## src/rtl/seven_seg_scan.sv

```systemverilog
`default_nettype none
// ============================================================================
// Module      : seven_seg_scan
// Description : Time-multiplexed seven-segment display driver. A prescaler
//               divides clk into digit slots; each slot starts with a short
//               all-off window to avoid ghosting, then lights one digit.
//               New data is captured into a shadow register on load and is
//               moved to the display register only at frame start, so a
//               frame never mixes old and new data.
// Ports       : clk        - clock, rising edge
//               rst_n      - asynchronous active-low reset
//               value      - hex nibbles, nibble i drives digit i
//               dp_in      - per-digit decimal point (1 = lit)
//               blank_in   - per-digit force blank (1 = digit off)
//               load       - capture strobe for value/dp_in/blank_in/lz_blank
//               lz_blank   - leading-zero blanking enable
//               segout     - {dp, g..a}, registered, polarity per parameter
//               digit_sel  - one-hot digit enable, registered
//               frame_done - one-cycle pulse at the start of each new frame
// Revision    : 1.0 - initial release
// ============================================================================
module seven_seg_scan #(
    parameter int NUM_DIGITS     = 4,
    parameter int CLK_DIV        = 1000,
    parameter int BLANK_CYC      = 4,
    parameter bit SEG_ACTIVE_LOW = 1'b1,
    parameter bit DIG_ACTIVE_LOW = 1'b1
) (
    input  logic                    clk,
    input  logic                    rst_n,
    input  logic [4*NUM_DIGITS-1:0] value,
    input  logic [NUM_DIGITS-1:0]   dp_in,
    input  logic [NUM_DIGITS-1:0]   blank_in,
    input  logic                    load,
    input  logic                    lz_blank,
    output logic [7:0]              segout,
    output logic [NUM_DIGITS-1:0]   digit_sel,
    output logic                    frame_done
);

    localparam int PW = $clog2(CLK_DIV);
    localparam int IW = (NUM_DIGITS > 1) ? $clog2(NUM_DIGITS) : 1;
    localparam logic [7:0]            SEG_OFF = SEG_ACTIVE_LOW ? 8'hFF : 8'h00;
    localparam logic [NUM_DIGITS-1:0] DIG_OFF = DIG_ACTIVE_LOW ? {NUM_DIGITS{1'b1}}
                                                               : {NUM_DIGITS{1'b0}};

    function automatic logic [6:0] hex7(input logic [3:0] n);
        case (n)
            4'h0: hex7 = 7'h3F;  4'h1: hex7 = 7'h06;
            4'h2: hex7 = 7'h5B;  4'h3: hex7 = 7'h4F;
            4'h4: hex7 = 7'h66;  4'h5: hex7 = 7'h6D;
            4'h6: hex7 = 7'h7D;  4'h7: hex7 = 7'h07;
            4'h8: hex7 = 7'h7F;  4'h9: hex7 = 7'h6F;
            4'hA: hex7 = 7'h77;  4'hB: hex7 = 7'h7C;
            4'hC: hex7 = 7'h39;  4'hD: hex7 = 7'h5E;
            4'hE: hex7 = 7'h79;  default: hex7 = 7'h71;
        endcase
    endfunction

    logic [PW-1:0]             presc_q, presc_d;
    logic [IW-1:0]             idx_q, idx_d;
    logic [4*NUM_DIGITS-1:0]   shd_val_q, shd_val_d, disp_val_q, disp_val_d;
    logic [NUM_DIGITS-1:0]     shd_dp_q, shd_dp_d, disp_dp_q, disp_dp_d;
    logic [NUM_DIGITS-1:0]     shd_bl_q, shd_bl_d, disp_bl_q, disp_bl_d;
    logic                      shd_lz_q, shd_lz_d, disp_lz_q, disp_lz_d;
    logic                      wrap_q, wrap_d;
    logic                      frame_done_q, frame_done_d;
    logic [7:0]                segout_q, segout_d;
    logic [NUM_DIGITS-1:0]     digit_sel_q, digit_sel_d;

    logic                      presc_term;
    logic                      idx_last;
    logic                      zero_run;
    logic [NUM_DIGITS-1:0]     lz_mask;
    logic [NUM_DIGITS-1:0]     one_hot;
    logic [3:0]                cur_nib;
    logic                      cur_dp;
    logic                      cur_off;
    logic [7:0]                pattern;

    always_comb begin
        presc_term = (presc_q == PW'(CLK_DIV - 1));
        idx_last   = (idx_q == IW'(NUM_DIGITS - 1));
        wrap_d     = presc_term && idx_last;

        presc_d = presc_term ? '0 : presc_q + PW'(1);
        idx_d   = idx_q;
        if (presc_term) begin
            idx_d = idx_last ? '0 : idx_q + IW'(1);
        end

        // Shadow always accepts a load; the display only takes the shadow
        // as it stood before this edge, so a load coinciding with frame
        // start is deferred to the following frame.
        shd_val_d = load ? value    : shd_val_q;
        shd_dp_d  = load ? dp_in    : shd_dp_q;
        shd_bl_d  = load ? blank_in : shd_bl_q;
        shd_lz_d  = load ? lz_blank : shd_lz_q;

        disp_val_d = wrap_d ? shd_val_q : disp_val_q;
        disp_dp_d  = wrap_d ? shd_dp_q  : disp_dp_q;
        disp_bl_d  = wrap_d ? shd_bl_q  : disp_bl_q;
        disp_lz_d  = wrap_d ? shd_lz_q  : disp_lz_q;

        // Leading-zero mask: walk from the most significant digit down,
        // blanking while every nibble seen so far is zero. Digit 0 is exempt.
        zero_run = 1'b1;
        lz_mask  = '0;
        for (int i = NUM_DIGITS - 1; i >= 0; i--) begin
            zero_run   = zero_run && (disp_val_q[4*i +: 4] == 4'h0);
            lz_mask[i] = zero_run && (i > 0) && disp_lz_q;
        end

        cur_nib = 4'h0;
        cur_dp  = 1'b0;
        cur_off = 1'b0;
        one_hot = '0;
        for (int i = 0; i < NUM_DIGITS; i++) begin
            one_hot[i] = (idx_q == IW'(i));
            if (idx_q == IW'(i)) begin
                cur_nib = disp_val_q[4*i +: 4];
                cur_dp  = disp_dp_q[i];
                cur_off = disp_bl_q[i] || lz_mask[i];
            end
        end

        pattern = cur_off ? 8'h00 : {cur_dp, hex7(cur_nib)};

        if (presc_q < PW'(BLANK_CYC)) begin
            segout_d    = SEG_OFF;
            digit_sel_d = DIG_OFF;
        end else begin
            segout_d    = pattern ^ SEG_OFF;
            digit_sel_d = one_hot ^ DIG_OFF;
        end

        // wrap_q marks presc/idx = 0/0; one more stage lines the pulse up
        // with the registered first blanked output of digit 0.
        frame_done_d = wrap_q;
    end

    always_ff @(posedge clk or negedge rst_n) begin
        if (!rst_n) begin
            presc_q      <= '0;
            idx_q        <= '0;
            shd_val_q    <= '0;
            shd_dp_q     <= '0;
            shd_bl_q     <= '0;
            shd_lz_q     <= 1'b0;
            disp_val_q   <= '0;
            disp_dp_q    <= '0;
            disp_bl_q    <= '0;
            disp_lz_q    <= 1'b0;
            wrap_q       <= 1'b0;
            frame_done_q <= 1'b0;
            segout_q     <= SEG_OFF;
            digit_sel_q  <= DIG_OFF;
        end else begin
            presc_q      <= presc_d;
            idx_q        <= idx_d;
            shd_val_q    <= shd_val_d;
            shd_dp_q     <= shd_dp_d;
            shd_bl_q     <= shd_bl_d;
            shd_lz_q     <= shd_lz_d;
            disp_val_q   <= disp_val_d;
            disp_dp_q    <= disp_dp_d;
            disp_bl_q    <= disp_bl_d;
            disp_lz_q    <= disp_lz_d;
            wrap_q       <= wrap_d;
            frame_done_q <= frame_done_d;
            segout_q     <= segout_d;
            digit_sel_q  <= digit_sel_d;
        end
    end

    assign segout     = segout_q;
    assign digit_sel  = digit_sel_q;
    assign frame_done = frame_done_q;

endmodule
`default_nettype wire

```

## config.mk

```make
export PLATFORM = ihp-sg13g2
export DESIGN_NAME = seven_seg_scan
export DESIGN_NICKNAME = d
export VERILOG_FILES = /design/src/rtl/seven_seg_scan.sv
export SDC_FILE = /design/constraint.sdc
export NUM_CORES = 1
export LEC_CHECK = 0
export BUFFER_PORTS_ARGS = -buffer_cell sg13g2_buf_2
export CORE_MARGIN = 20
export CORE_UTILIZATION = 45
export CTS_CLUSTER_SIZE = 5
export DETAILED_ROUTE_END_ITERATION = 8
export GPL_TIMING_DRIVEN = 0
export PLACE_DENSITY = 0.73
export SYNTH_ARGS = -nofsm -noshare
export SYNTH_HDL_FRONTEND = slang
export SYNTH_SLANG_ARGS = --single-unit
```

## constraint.sdc

```tcl
create_clock -name clk -period 2 [get_ports clk]
set_clock_uncertainty 0.2 [all_clocks]
set_input_delay 0.1 -clock clk [delete_from_list [all_inputs] [get_ports clk]]
set_output_delay 0.1 -clock clk [all_outputs]
set_load 0.01 [all_outputs]
```

; Yosys cells after proc, flatten, opt, wreduce, memory -nomap -nowiden
; Memories as Yosys holds them, arrays and structs flattened.
; Index checks and enable logic that the tools add are counted.
; W data, S select, Z words.
[totals]
reg_bits = 76
mem_bits_ro = 112
input_bits = 28
output_inout_bits = 13
elab_cells = 54
mem_count = 1
[mem_list]
columns = memory, depth, width, rd, rd_clocked_by_memory_dff, wr, line_no
row1 = (name not given), 16, 7, 1, 0, 0, 48  ; case (n)
[classes]
n_addsub = 2
n_lt_le_gt_ge = 1
n_eq_ne = 4
mux = 17
bitwise = 2
n_reduce_logical = 13
[op_table]
columns = cell, count
row1 = $mux W4, 5
row2 = $mux W8, 2
row3 = $logic_not A4 Y1, 3
row4 = $add A10 B1 Y10 const B, 1
row5 = $eq A10 B10 Y1 const B, 1
row6 = $lt A10 B3 Y1 const B, 1
row7 = $mux W10, 1
row8 = $mux W1, 8
row9 = $not A8 Y8, 1
row10 = $logic_and A1 B1 Y1, 6
row11 = $eq A2 B2 Y1 const B, 2
row12 = $not A4 Y4, 1
row13 = $logic_or A1 B1 Y1, 3
row14 = $add A2 B1 Y2 const B, 1
row15 = $eq A2 B1 Y1 const B, 1
row16 = $logic_not A2 Y1, 1
row17 = $mux W2, 1

; Longest topological paths before layout
; Gate-level depths: netlist of run 1.
[logic_depth]
word_depth = 11
depth_mapped = 8
mapped_depth_nobuf = 5

; Worst setup path after synthesis of run 1
; Ideal clock, no wire load.
[synth_path]
path_kind = reg-to-reg
start = register presc_q[5]
end = register disp_val_q[13]
setup_ns = 0.122
arrival_ns = 1.094
required_ns = 1.678
setup_slack_ns = 0.585
path_stages_with_launch = 9
n_path_buf = 3
synth_period_minus_slack_ns = 1.415
path_cell_list = dfrbpq_1 and2_1 and3_1 and4_1 buf_8 and2_2 buf_8 buf_16 mux2_1
[synth_via]
elab_chain_cells = 2
[synth_lines]
columns = item, line_no
row1 = "start, declared", 60  ; logic [PW-1:0] presc_q, presc_d;
row2 = "start signal, assigned", 159  ; presc_q <= presc_d;
row3 = $eq A10 B10 Y1, 82  ; presc_term = (presc_q == PW'(CLK_DIV - 1));
row4 = $logic_and A1 B1 Y1, 84  ; wrap_d = presc_term && idx_last;
row5 = "end signal, assigned", 165  ; disp_val_q <= disp_val_d;
row6 = "end, declared", 62  ; logic [4*NUM_DIGITS-1:0] shd_val_q, shd_val_d, disp_val_q, disp_val_d;
; No other way between the ends.
; A chain may end at the register's enable or synchronous reset.

; Final worst setup path of run 1
[layout_path]
start = register presc_q[5]
end = register disp_val_q[14]
; The elaborated chain is that of the path after synthesis.

==> results of run 1 <==
## what timing repair did
| action | in CTS | in global routing |
|---|---|---|
| hold buffers | 31 | 1 |
| setup endpoints to repair | 0 | 16 |
| resized for setup | 0 | 2 |
| hold endpoints to repair | 29 | 2 |
## routing by layer
| layer | part of all wire, % | vias up | GRT usage (%) |
|---|---|---|---|
| Metal5 | 0 | - | 0 |
| Metal4 | 0.41 | 0 | 0 |
| Metal3 | 43 | 11 | 8.423 |
| Metal2 | 57 | 904 | 13.75 |
| Metal1 | - | 1152 | - |
## flip-flops by register name (all words and copies together), names as in the netlist
signal and cells:
frame_done 1, disp_dp_q 4, segout 8, disp_lz_q 1
shd_lz_q 1, shd_val_q 16, shd_bl_q 4, shd_dp_q 4
presc_q 10, disp_val_q 16, digit_sel 4, disp_bl_q 4
idx_q 2, frame_done_d 1
## report_power, final
group | internal [W] | switching, W
Combinational | 0.0000856 | 0.0000409
Clock | 0.000609 | 0.000381
Sequential | 0.00207 | 0.0000169
## critical path: stages, from the launching register on
cell      delay, ns
dfrbpq_1       0.21
and2_1         0.11
and3_1         0.14
and4_1         0.18
buf_8          0.08
buf_1          0.17
and2_2         0.16
buf_8          0.10
buf_16         0.07
buf_2          0.14
mux2_1         0.18
## final timing paths
| check | start | to | slack [ns] | depth (start not counted) |
|---|---|---|---|---|
| min | frame_done_d | frame_done | 0.002 | 0 |
| min reg2reg | frame_done_d | frame_done | 0.002 | 0 |
| max in group asynchronous | rst_n | shd_bl_q[0] | 0.82 | 5 |
| max reg2reg | presc_q[5] | disp_val_q[14] | 0.13 | 10 |
| max | presc_q[5] | disp_val_q[14] | 0.13 | 10 |
| min in group asynchronous | rst_n | idx_q[1] | 0.25 | 3 |
## cell families (layout without fill, tap and decap cells)
kind of cell              Yosys count  after routing  share of synthesized area (%)
DFF                                76             76                          61.38
xor gates and xnor gates           11             11                          2.632
muxes                              58             58                          19.47
AOI/OAI and AO/OA                  10             10                          1.914
and+or+nand+nor                    62             62                          9.213
buffers and inverters              30            144                          5.384
## cells in the final DEF (no fill, tap or decap), types with 3 or more instances in the layout
master         Yosys  final
nor3_1             7      7
mux2_2             5      5
dfrbpq_1          76     76
xor2_1             6      6
nor2_1            17     17
buf_2              3     44
nand2b_1           5      5
xnor2_1            5      5
dlygate4sd3_1      0     32
nor2b_1            6      6
inv_1             16     20
nand3_1            3      3
a221oi_1           4      4
nand2_1            7      7
buf_8              3     19
mux2_1            47     47
buf_1              4     24
a21oi_1            3      3
and2_1             3      3
nor4_1             4      4
mux4_1             6      6
## layout make-up
type,instances,area (µm²)
clock buffer,17,391.9
fill,653,5599
inverter,17,94.35
clock inverter,4,21.77
buffer,13,232.2
sequential,76,3723
multi-input combinational,141,2016
timing repair buffer,93,1040
## stage by stage
stage          hold slack [ns]  worst slack, ns  area, µm²  std cells
5_1_grt                0.01101         0.008267       7519        361
6_report              0.001858           0.1342       7519        361
4_1_cts               0.003508          0.03768       7492        359
3_3_place_gp          -0.01572           0.5187       6419        286
3_5_place_dp         -0.007404          0.04950       6572        307
2_1_floorplan         -0.01642           0.5845       6066        247
==> run summary, run 1 <==
The share of Yosys cell area claimed by the top area cell type was 61.38%; the average detailed-routed wire length per instance was 24.70 µm. After synthesis the netlist holds a flip-flop and latch count of 76. The synthesized netlist contains 32 unique library cells.

For this run, the total global-route usage over all layers was measured as 5.386%. From bottom edge to top edge, the die measures 156.1 µm. In this run the tightest slew margin relative to its limit is 90.70%.

Number of violations reported at the end of detailed-routing iteration 0: 92. The pre-antenna-repair detailed-routing pass consisted of 4 iterations. The run gives 0 as the count of endpoints failing hold in the final timing report. The startpoint class of the critical path is a flop. Routability-driven placement finished with a final weighted congestion of 0.4993. The Metal3 wire length came out at 3833 µm. The worst setup path is of the flop to flop kind. In the routed layout, each cell is associated on average with a via count of 5.726. The die area was 24370 µm². Post-CTS timing repair inserted 0 buffers for setup. The biggest area contributor in the post-synthesis netlist is dfrbpq_1.

CTS placed an instance of buf_4 at the clock tree root. The count of final max-slew check failures is 0, and the number of clock sinks is 76. In this run the count of I/O pins placed on the die edge is 41.

The via count of the first global-routing pass was 2246. The run gives 0 ns as the setup TNS after final layout. The logs give 1 for the number of max-fanout violations in the final report and 17 for the largest net degree at the start of global routing. The tools report the fraction of the core area covered by cells at the end of the flow as 57.32%. Number of nets with antenna violations after routing: 0.

After detailed routing, the total wire length is 8917 µm. The final reports fail on max-fanout violations. The category of the worst setup path capture point is a flop. Setup repair after global routing left no endpoint under its margin. After detailed routing, the number of remaining DRC violations is 0.

For the pin with the worst max-slew slack, the measured transition is 0.2331 ns. Among all cell types in the netlist, the one instantiated most often is dfrbpq_1. The ratio of final minimum period to clock period was 93.29%; the cell count after synthesis was 247. TritonCTS built the clock tree. The count of yosys warnings during synthesis was 1; the number of levels the H-tree was split into was 4.

From synthesis to final layout, the design area changed by 23.96%. The logs give 14230 µm for the global-route wire length before repair and 0 for the overall overflow remaining after global route. The number of antenna diodes in the final layout is 0. Power density normalized to cell area: 426.0 nW/µm².

After layout, the design draws a total of 0.003203 W. In the post-synthesis netlist, the biggest area contributors are dfrbpq_1 (61%), mux2_1 (14%), mux4_1 (3.8%). Across the VDD grid, the largest voltage drop is 0.004103 V. The horizontal die dimension was 156.1 µm. The final critical-path required period came out at 1.866 ns.

For this run, the register share of the synthesized area comes to 61.38%. In this run the core area contains 30 standard-cell rows. The fraction of layout instances using a drive strength above 1 was 20.50%; the clock latency on the worst-skew pair was 0.34 ns. STA puts the critical path data arrival time at 1.88 ns.

The run gives 5045 µm as the wire length on Metal2. The half-perimeter wire length of the detailed placement result is 6532 µm, and the register clock-pin slew on the reported worst setup and hold paths is 0.03 ns. Derived from the worst setup path, the maximum achievable clock frequency is 536.0 MHz. The total Metal4 wirelength after detailed routing came out at 37 µm.

During tapcell insertion the tool placed 0 well taps. For this configuration, the core starts out at a cell density of 46.24%. Each instance of the synthesized netlist takes up on average 24.56 µm². By count the netlist is led by dfrbpq_1 (76), mux2_1 (47), nor2_1 (17), inv_1 (16). At the worst endpoint, the required time is 2.02 ns. The TritonCTS buffer count is 17.

For this run, the leading register cell type out of synthesis is dfrbpq_1. Synthesis produced a netlist with a net count of 275. The run finished, with violations left. In the final design database the tool counted 387 nets. Cell area after synthesis: 6066 µm². Across the run, the number of max-cap violations was 0. Of all nets on the critical path, the largest fanout is 8. Setup violations remaining at the end of the flow were counted as 0.

The routed layout has 2067 vias. The tightest min-delay check is of the flop to flop type. The leakage power of the design is 411.6 nW. The tools report the placeable core region as 13120 µm². The number of antenna violations at the first check in global routing was 0. Count of input and output buffers: 39.

The deepest clock path buffer count is 2.
Power figures use the tool's default switching activity.
==> inputs of run 2 (changes only) <==
--- a/config.mk
+++ b/config.mk
@@ -12,6 +12,7 @@
 export DETAILED_ROUTE_END_ITERATION = 8
 export GPL_TIMING_DRIVEN = 0
 export PLACE_DENSITY = 0.73
+export REMOVE_ABC_BUFFERS = 1
 export SYNTH_ARGS = -nofsm -noshare
 export SYNTH_HDL_FRONTEND = slang
 export SYNTH_SLANG_ARGS = --single-unit
==> run summary, run 2 (synthesized netlist as in run 1, its figures left out) <==
The library cell used most frequently in the layout, excluding fill and tap cells, is dfrbpq_1. Placeable core region: 13120 µm². The category of the worst setup path capture point was a flop. After the first detailed-routing iteration, the DRC count stood at 151.

The tools report the via count of the first global-routing pass as 2278. The global-route wire length before repair was 14770 µm; the number of detailed-routing iterations run before antenna repair was 4. The count of input and output buffers is 40, and the data required time of the worst path is 2.02 ns.

The checks that failed: max-fanout violations. STA classifies the critical path startpoint as a flop. The placement row count is 30, and the cell internal power dissipation is 0.002771 W.

In this run, the clock network consumes 30.8% of the power. The net switching share of the total power was 13.74%; the count of unresolved DRC violations after routing was 0. Setup repair after global routing left no endpoint under its margin.

The total wire length after detailed routing was 9135 µm. At the end of routability-driven placement, the weighted congestion stood at 0.4874. The smallest clock period supported by the final layout is computed as 1.879 ns.

Cells with a size suffix above 1 make up 18.11% of the layout. The logs give 0 for the number of buffers added for setup after CTS and 0 for the count of endpoints failing hold in the final timing report. For the net count reported at finish, the log shows 385. Clock latency on the worst-skew pair, taken at its later pin, is 0.34 ns. The largest incremental delay on the critical path was 0.22 ns; the total via count after detailed routing was 2091.

Measured along the x axis, the die boundary spans 156.1 µm. Among the stages of the critical path, the cell type that occurs most often is buf_1. For the signal arrival time at the worst endpoint, the log shows 1.90 ns. Hold timing on the final database bottoms out at a slack of 0.02442 ns.

The library cells used most frequently in the layout, excluding fill and tap cells, are dfrbpq_1 (76), mux2_1 (47), buf_2 (41). For the number of clock sinks, the log shows 76. The max capacitance violation total came out at 0. The final-report setup violation count was 0.

The maximum clock frequency was 532.3 MHz. In the final layout, the registers with the most flip-flops are disp_val_q: 16 flops, shd_val_q: 16 flops, presc_q: 10 flops. Entering global routing, the biggest net connects 17 pins.

The actual transition at the worst max-transition pin is 0.2885 ns, and the tapcell count is 0. 0 antenna diodes ended up in the layout. Counting the buffers created by CTS gives 17. Along the worst path, the maximum fanout reaches 8. The die covers 24370 µm². The deepest clock path buffer count was 2; the vias per cell was 5.825. 41 I/O pins were placed. The run finished, with violations left. The height of the die was 156.1 µm; the half-perimeter wire length of the detailed placement result was 6506 µm.

The area growth from synthesis to layout works out to 22.05%. After filler insertion, the fill cell instance count of the layout stands at 668. The tools report the remaining max-slew budget at the tightest pin as 88.50%. TritonCTS built the clock tree. Combinational logic burns 4.3% of the power. The register clock-pin slew on the reported worst setup and hold paths is 0.03 ns, and the leakage power of the design is 410.9 nW. The number of antenna violations at the first check in global routing was 0; the starting density of the core was 46.24%.

VDD sags by at most 0.003619 V. In the global route stage, overall resource usage came out at 5.489%. Power density normalized to cell area: 434.0 nW/µm².

After detailed routing, the average wire length per cell comes to 25.45 µm. Setup TNS after final layout: 0 ns. Critical path class: flop to flop. The critical path goes through and2_1 -> and3_1 -> and4_1 -> buf_1 -> and2_2 -> buf_1 -> buf_2 -> mux2_2. The count of final max-slew check failures was 0; the overall overflow remaining after global route was 0.

The number of nets with antenna violations after routing is 0, and the net load switching power is 0.0004416 W. The path class of the tightest hold or removal check is input port to flop. For the number of max-fanout violations in the final report, the log shows 1. Clock tree synthesis selected as its root buffer the cell buf_4. The worst path uses 93.93% of the clock period. Sequential cells account for 64.9% of the total power. The number of levels the H-tree was split into was 4.

The slowest stage of the critical path belongs to the cell dfrbpq_1.
## run 2: per-layer routing
metal	track usage [%]	wire length [µm]	vias to the layer above
Metal1	-	-	1142
Metal2	14.40	5173	919
Metal3	8.292	3870	28
Metal4	0	77	2
Metal5	0	12	-
## run 2: critical path, delay by kind of cell, from the launching register on
| kind | cells | cell delay [ns] |
|---|---|---|
| simple gates | 4 | 0.62 |
| mux | 1 | 0.20 |
| buf+inv | 3 | 0.53 |
| flops | 1 | 0.22 |
## run 2: timing repair
| action | CTS | global route |
|---|---|---|
| hold buffers | 36 | 0 |
| setup endpoints to repair | 0 | 8 |
| hold endpoints to repair | 27 | 0 |
| gates resized for setup | 0 | 1 |
## run 2: power by group through the flow
stage | Sequential, W | Combinational, W | Clock (W)
4_1_cts | 0.00209 | 0.000135 | 0.00101
3_5_place_dp | 0.00211 | 0.0000835 | 0
2_1_floorplan | 0.00210 | 0.0000324 | 0
3_3_place_gp | 0.00211 | 0.0000734 | 0
6_report | 0.00209 | 0.000137 | 0.000989
5_1_grt | 0.00209 | 0.000147 | 0.00107
## run 2: final timing paths
check                           cells after the start      endpoint  startpoint  slack [ns]
worst max register to register                      8  disp_bl_q[1]  presc_q[5]        0.12
min in group asynchronous                           3     segout[7]       rst_n        0.22
worst max-delay path                                8  disp_bl_q[1]  presc_q[5]        0.12
worst min register to register                      1    presc_q[0]  presc_q[0]        0.09
worst min-delay path                                3  shd_val_q[3]        load        0.02
max in group asynchronous                           6   shd_bl_q[0]       rst_n        0.64
## run 2: layout make-up
cell class	count	area (µm²)	area share (%)
Inverter	17	94.35	1.275
Multi-Input combinational cell	141	2016	27.23
Clock inverter	4	21.77	0.2941
Timing Repair Buffer	104	1156	15.61
Clock buffer	17	391.9	5.294
Sequential cell	76	3723	50.29
## run 2: stage by stage
stage / worst slack [ns] / power [W] / util, % / cells / area, µm²
6_report: 0.1215 / 0.003213 / 56.43 / 359 / 7403
5_1_grt: 0.008457 / 0.003306 / 56.43 / 359 / 7403
4_1_cts: 0.01215 / 0.003232 / 56.42 / 359 / 7401
3_5_place_dp: 0.04659 / 0.002190 / 48.78 / 302 / 6399
3_3_place_gp: 0.2919 / 0.002180 / 47.23 / 274 / 6196
2_1_floorplan: 0.4547 / 0.002133 / - / 234 / 5833
==> inputs of run 3 (changes only) <==
--- a/config.mk
+++ b/config.mk
@@ -8,9 +8,9 @@
 export BUFFER_PORTS_ARGS = -buffer_cell sg13g2_buf_2
 export CORE_MARGIN = 20
 export CORE_UTILIZATION = 45
+export CTS_BUF_LIST = sg13g2_buf_4 sg13g2_buf_8
 export CTS_CLUSTER_SIZE = 5
 export DETAILED_ROUTE_END_ITERATION = 8
-export GPL_TIMING_DRIVEN = 0
 export PLACE_DENSITY = 0.73
 export REMOVE_ABC_BUFFERS = 1
 export SYNTH_ARGS = -nofsm -noshare
==> run summary, run 3 (synthesized netlist as in run 1, its figures left out) <==
The run finished, with violations left. The final reports fail on max-fanout violations. The number of antenna violations at the first check in global routing is 0.

The run gives 1 as the number of max-fanout violations in the final report. The top cell types in the final layout, fill and taps aside, are dfrbpq_1 (76), mux2_1 (47), buf_2 (41). The deepest clock path buffer count was 2; the actual transition at the worst max-transition pin was 0.3252 ns. Area of the multi-input gates: 2016 µm². The tools report the diode insertion count for antenna repair as 0. The logs give 299 for the number of placed instances with taps included and 17 for the TritonCTS buffer count. The H-tree was split into 4 levels. The logs give 0.003200 W for the total power and 378 for the net count reported at finish.

The tools report the number of cells in the finished layout apart from fillers as 352. The worst setup path is launched from a flop. Entering global routing, the biggest net connects 17 pins.

Vias per cell: 6.065. The worst setup path is captured at a flop. The tools report the all-layer global routing usage as 5.253%. Across all layers, the routed design uses 2135 vias. Final hold analysis gives a worst-case slack of 0.006268 ns.

The signal arrival time at the worst endpoint is 1.66 ns, and the wire length on Metal2 is 4773 µm. The most common cell after layout, fill and taps aside was dfrbpq_1. TritonCTS built the clock tree. The tools report the net load switching power as 0.0004375 W. The half-perimeter wire length of the detailed placement result was 6299 µm; the number of clock sinks was 76.

The initial utilization of the core area, before any placement, comes to 46.24%. Once detail routing completed, the nets flagged for antenna violations numbered 0. For the via count of the first global-routing pass, the log shows 2229. Critical path class: flop to flop. Dividing the final minimum period by the clock period gives 83.17%. The logs give 13120 µm² for the placeable core region and 0 for the overall overflow remaining after global route. The average detailed-routed wire length per instance was 25.09 µm. In this run the post-CTS setup repair buffer count came out at 0. Max-cap violations in this run came to 0.

The maximum clock frequency was 601.2 MHz; the clock latency on the worst-skew pair was 0.33 ns. In the final layout, flip-flops and latches occupy 3723 µm². Count of endpoints failing hold in the final timing report: 0. The worst pin sits at a relative slew slack of 87.03%. After layout, the minimum clock period comes to 1.663 ns. The part of the total power dissipated in combinational logic was 3.9%. During placement, the flow inserted port buffers numbering 40. The total wire length after detailed routing is 8833 µm. Registers are responsible for 65.2% of the overall power. In this run, post-CTS repair resized a total of 0 instances. The data required time of the worst path came out at 2.00 ns.

After routing, the total negative slack on setup checks comes to 0 ns. The count of unresolved DRC violations after routing was 0; the placement row count was 30. The count of filler cells inserted in the layout is 672, and the top-level I/O count is 41. The largest fanout on the critical path is 8, and the tapcell count is 0. The tools report the largest voltage drop on the vdd net as 0.004272 V. The logs give 0 for the final-report setup violation count and 3867 µm for the Metal3 wire length. The type of the worst min-delay path was input port to flop. For this design the static power due to leakage is 414.4 nW. The first global-routing pass estimated 14200 µm of wire. The run gives 0.3367 ns as the final worst-path setup slack. The setup slack at placement was 0.3476 ns; the number of violations reported at the end of detailed-routing iteration 0 was 129.

The run gives 170 µm as the total Metal4 wirelength after detailed routing. The count of final max-slew check failures is 0. The congestion estimate from routability-driven global placement came to 0.4888.

The clock network burns 30.9% of the power. Height of the die: 156.1 µm. The first detailed-routing pass ran for 4 iterations. Relative to the synthesized area, the layout overhead comes to 20.73%. Register clock-pin slew on the reported worst setup and hold paths: 0.03 ns.

Setup repair after global routing left no endpoint under its margin. CTS placed an instance of buf_4 at the clock tree root. For the die area, the log shows 24370 µm².

The floorplan step set the die width to 156.1 µm. In the final layout, the share of cells above drive strength 1 is 18.75%. In this run switching power makes up 13.67% of total power.

The largest registers in the layout are disp_val_q: 16 flops, shd_val_q: 16 flops, presc_q: 10 flops. The tools report the cell internal power dissipation as 0.002762 W. The power density normalized to cell area was 437.0 nW/µm².
run 3: changes by cell type in the layout (fill, tap and decap cells not counted), sizes merged:
cell         previous run  this run
dlygate4sd3            36        32
buf                    85        82
run 3: layout make-up:
class	instances	share of cell area (%)
flip-flops and latches	76	50.84
multi-input cells	141	27.53
repair buffers	97	14.69
clock buffers	17	5.352
inverters	17	1.288
clock inverters	4	0.2973
run 3: through the flow:
step	instance area, µm²	util [%]
after global routing	7323	55.82
final	7323	55.82
after detailed placement	6387	48.69
after floorplan	5833	-
after CTS	7323	55.82
after global placement	6387	48.69
run 3: what timing repair did:
action | CTS | global route
endpoints found under the hold margin | 30 | 0
hold buffers | 32 | 0
endpoints found under the setup margin | 0 | 0
run 3: routing by layer:
layer | vias up | share of wire, % | GRT usage, %
Metal1 | 1132 | - | -
Metal3 | 41 | 44 | 8.089
Metal2 | 957 | 54 | 13.58
Metal4 | 5 | 1.9 | 0
Metal5 | - | 0.25 | 0
run 3: power groups by stage:
stage | registers (W) | clock network [W] | logic [W]
finish | 0.00209 | 0.000987 | 0.000125
global route | 0.00209 | 0.00106 | 0.000135
CTS | 0.00209 | 0.00101 | 0.000124
detailed placement | 0.00211 | 0 | 0.0000821
global placement | 0.00211 | 0 | 0.0000806
floorplan | 0.00210 | 0 | 0.0000324
run 3: worst max-delay path: stages (launching register included):
cell,delay [ns]
dfrbpq_1,0.26
buf_4,0.18
mux4_1,0.25
buf_1,0.14
nor2b_1,0.14
nor2_1,0.07
a221oi_1,0.16
nor2b_1,0.13
run 3: path summary, 6_finish.rpt:
| check | start | depth (start not counted) | slack [ns] | end |
|---|---|---|---|---|
| worst max-delay path | idx_q[0] | 7 | 0.34 | segout[0] |
| worst min-delay path | load | 3 | 0.006 | shd_dp_q[1] |
| worst max register to register | idx_q[0] | 7 | 0.34 | segout[0] |
| worst min register to register | presc_q[0] | 1 | 0.09 | presc_q[0] |
| max in group asynchronous | rst_n | 5 | 0.90 | presc_q[0] |
| min in group asynchronous | rst_n | 2 | 0.14 | disp_dp_q[2] |
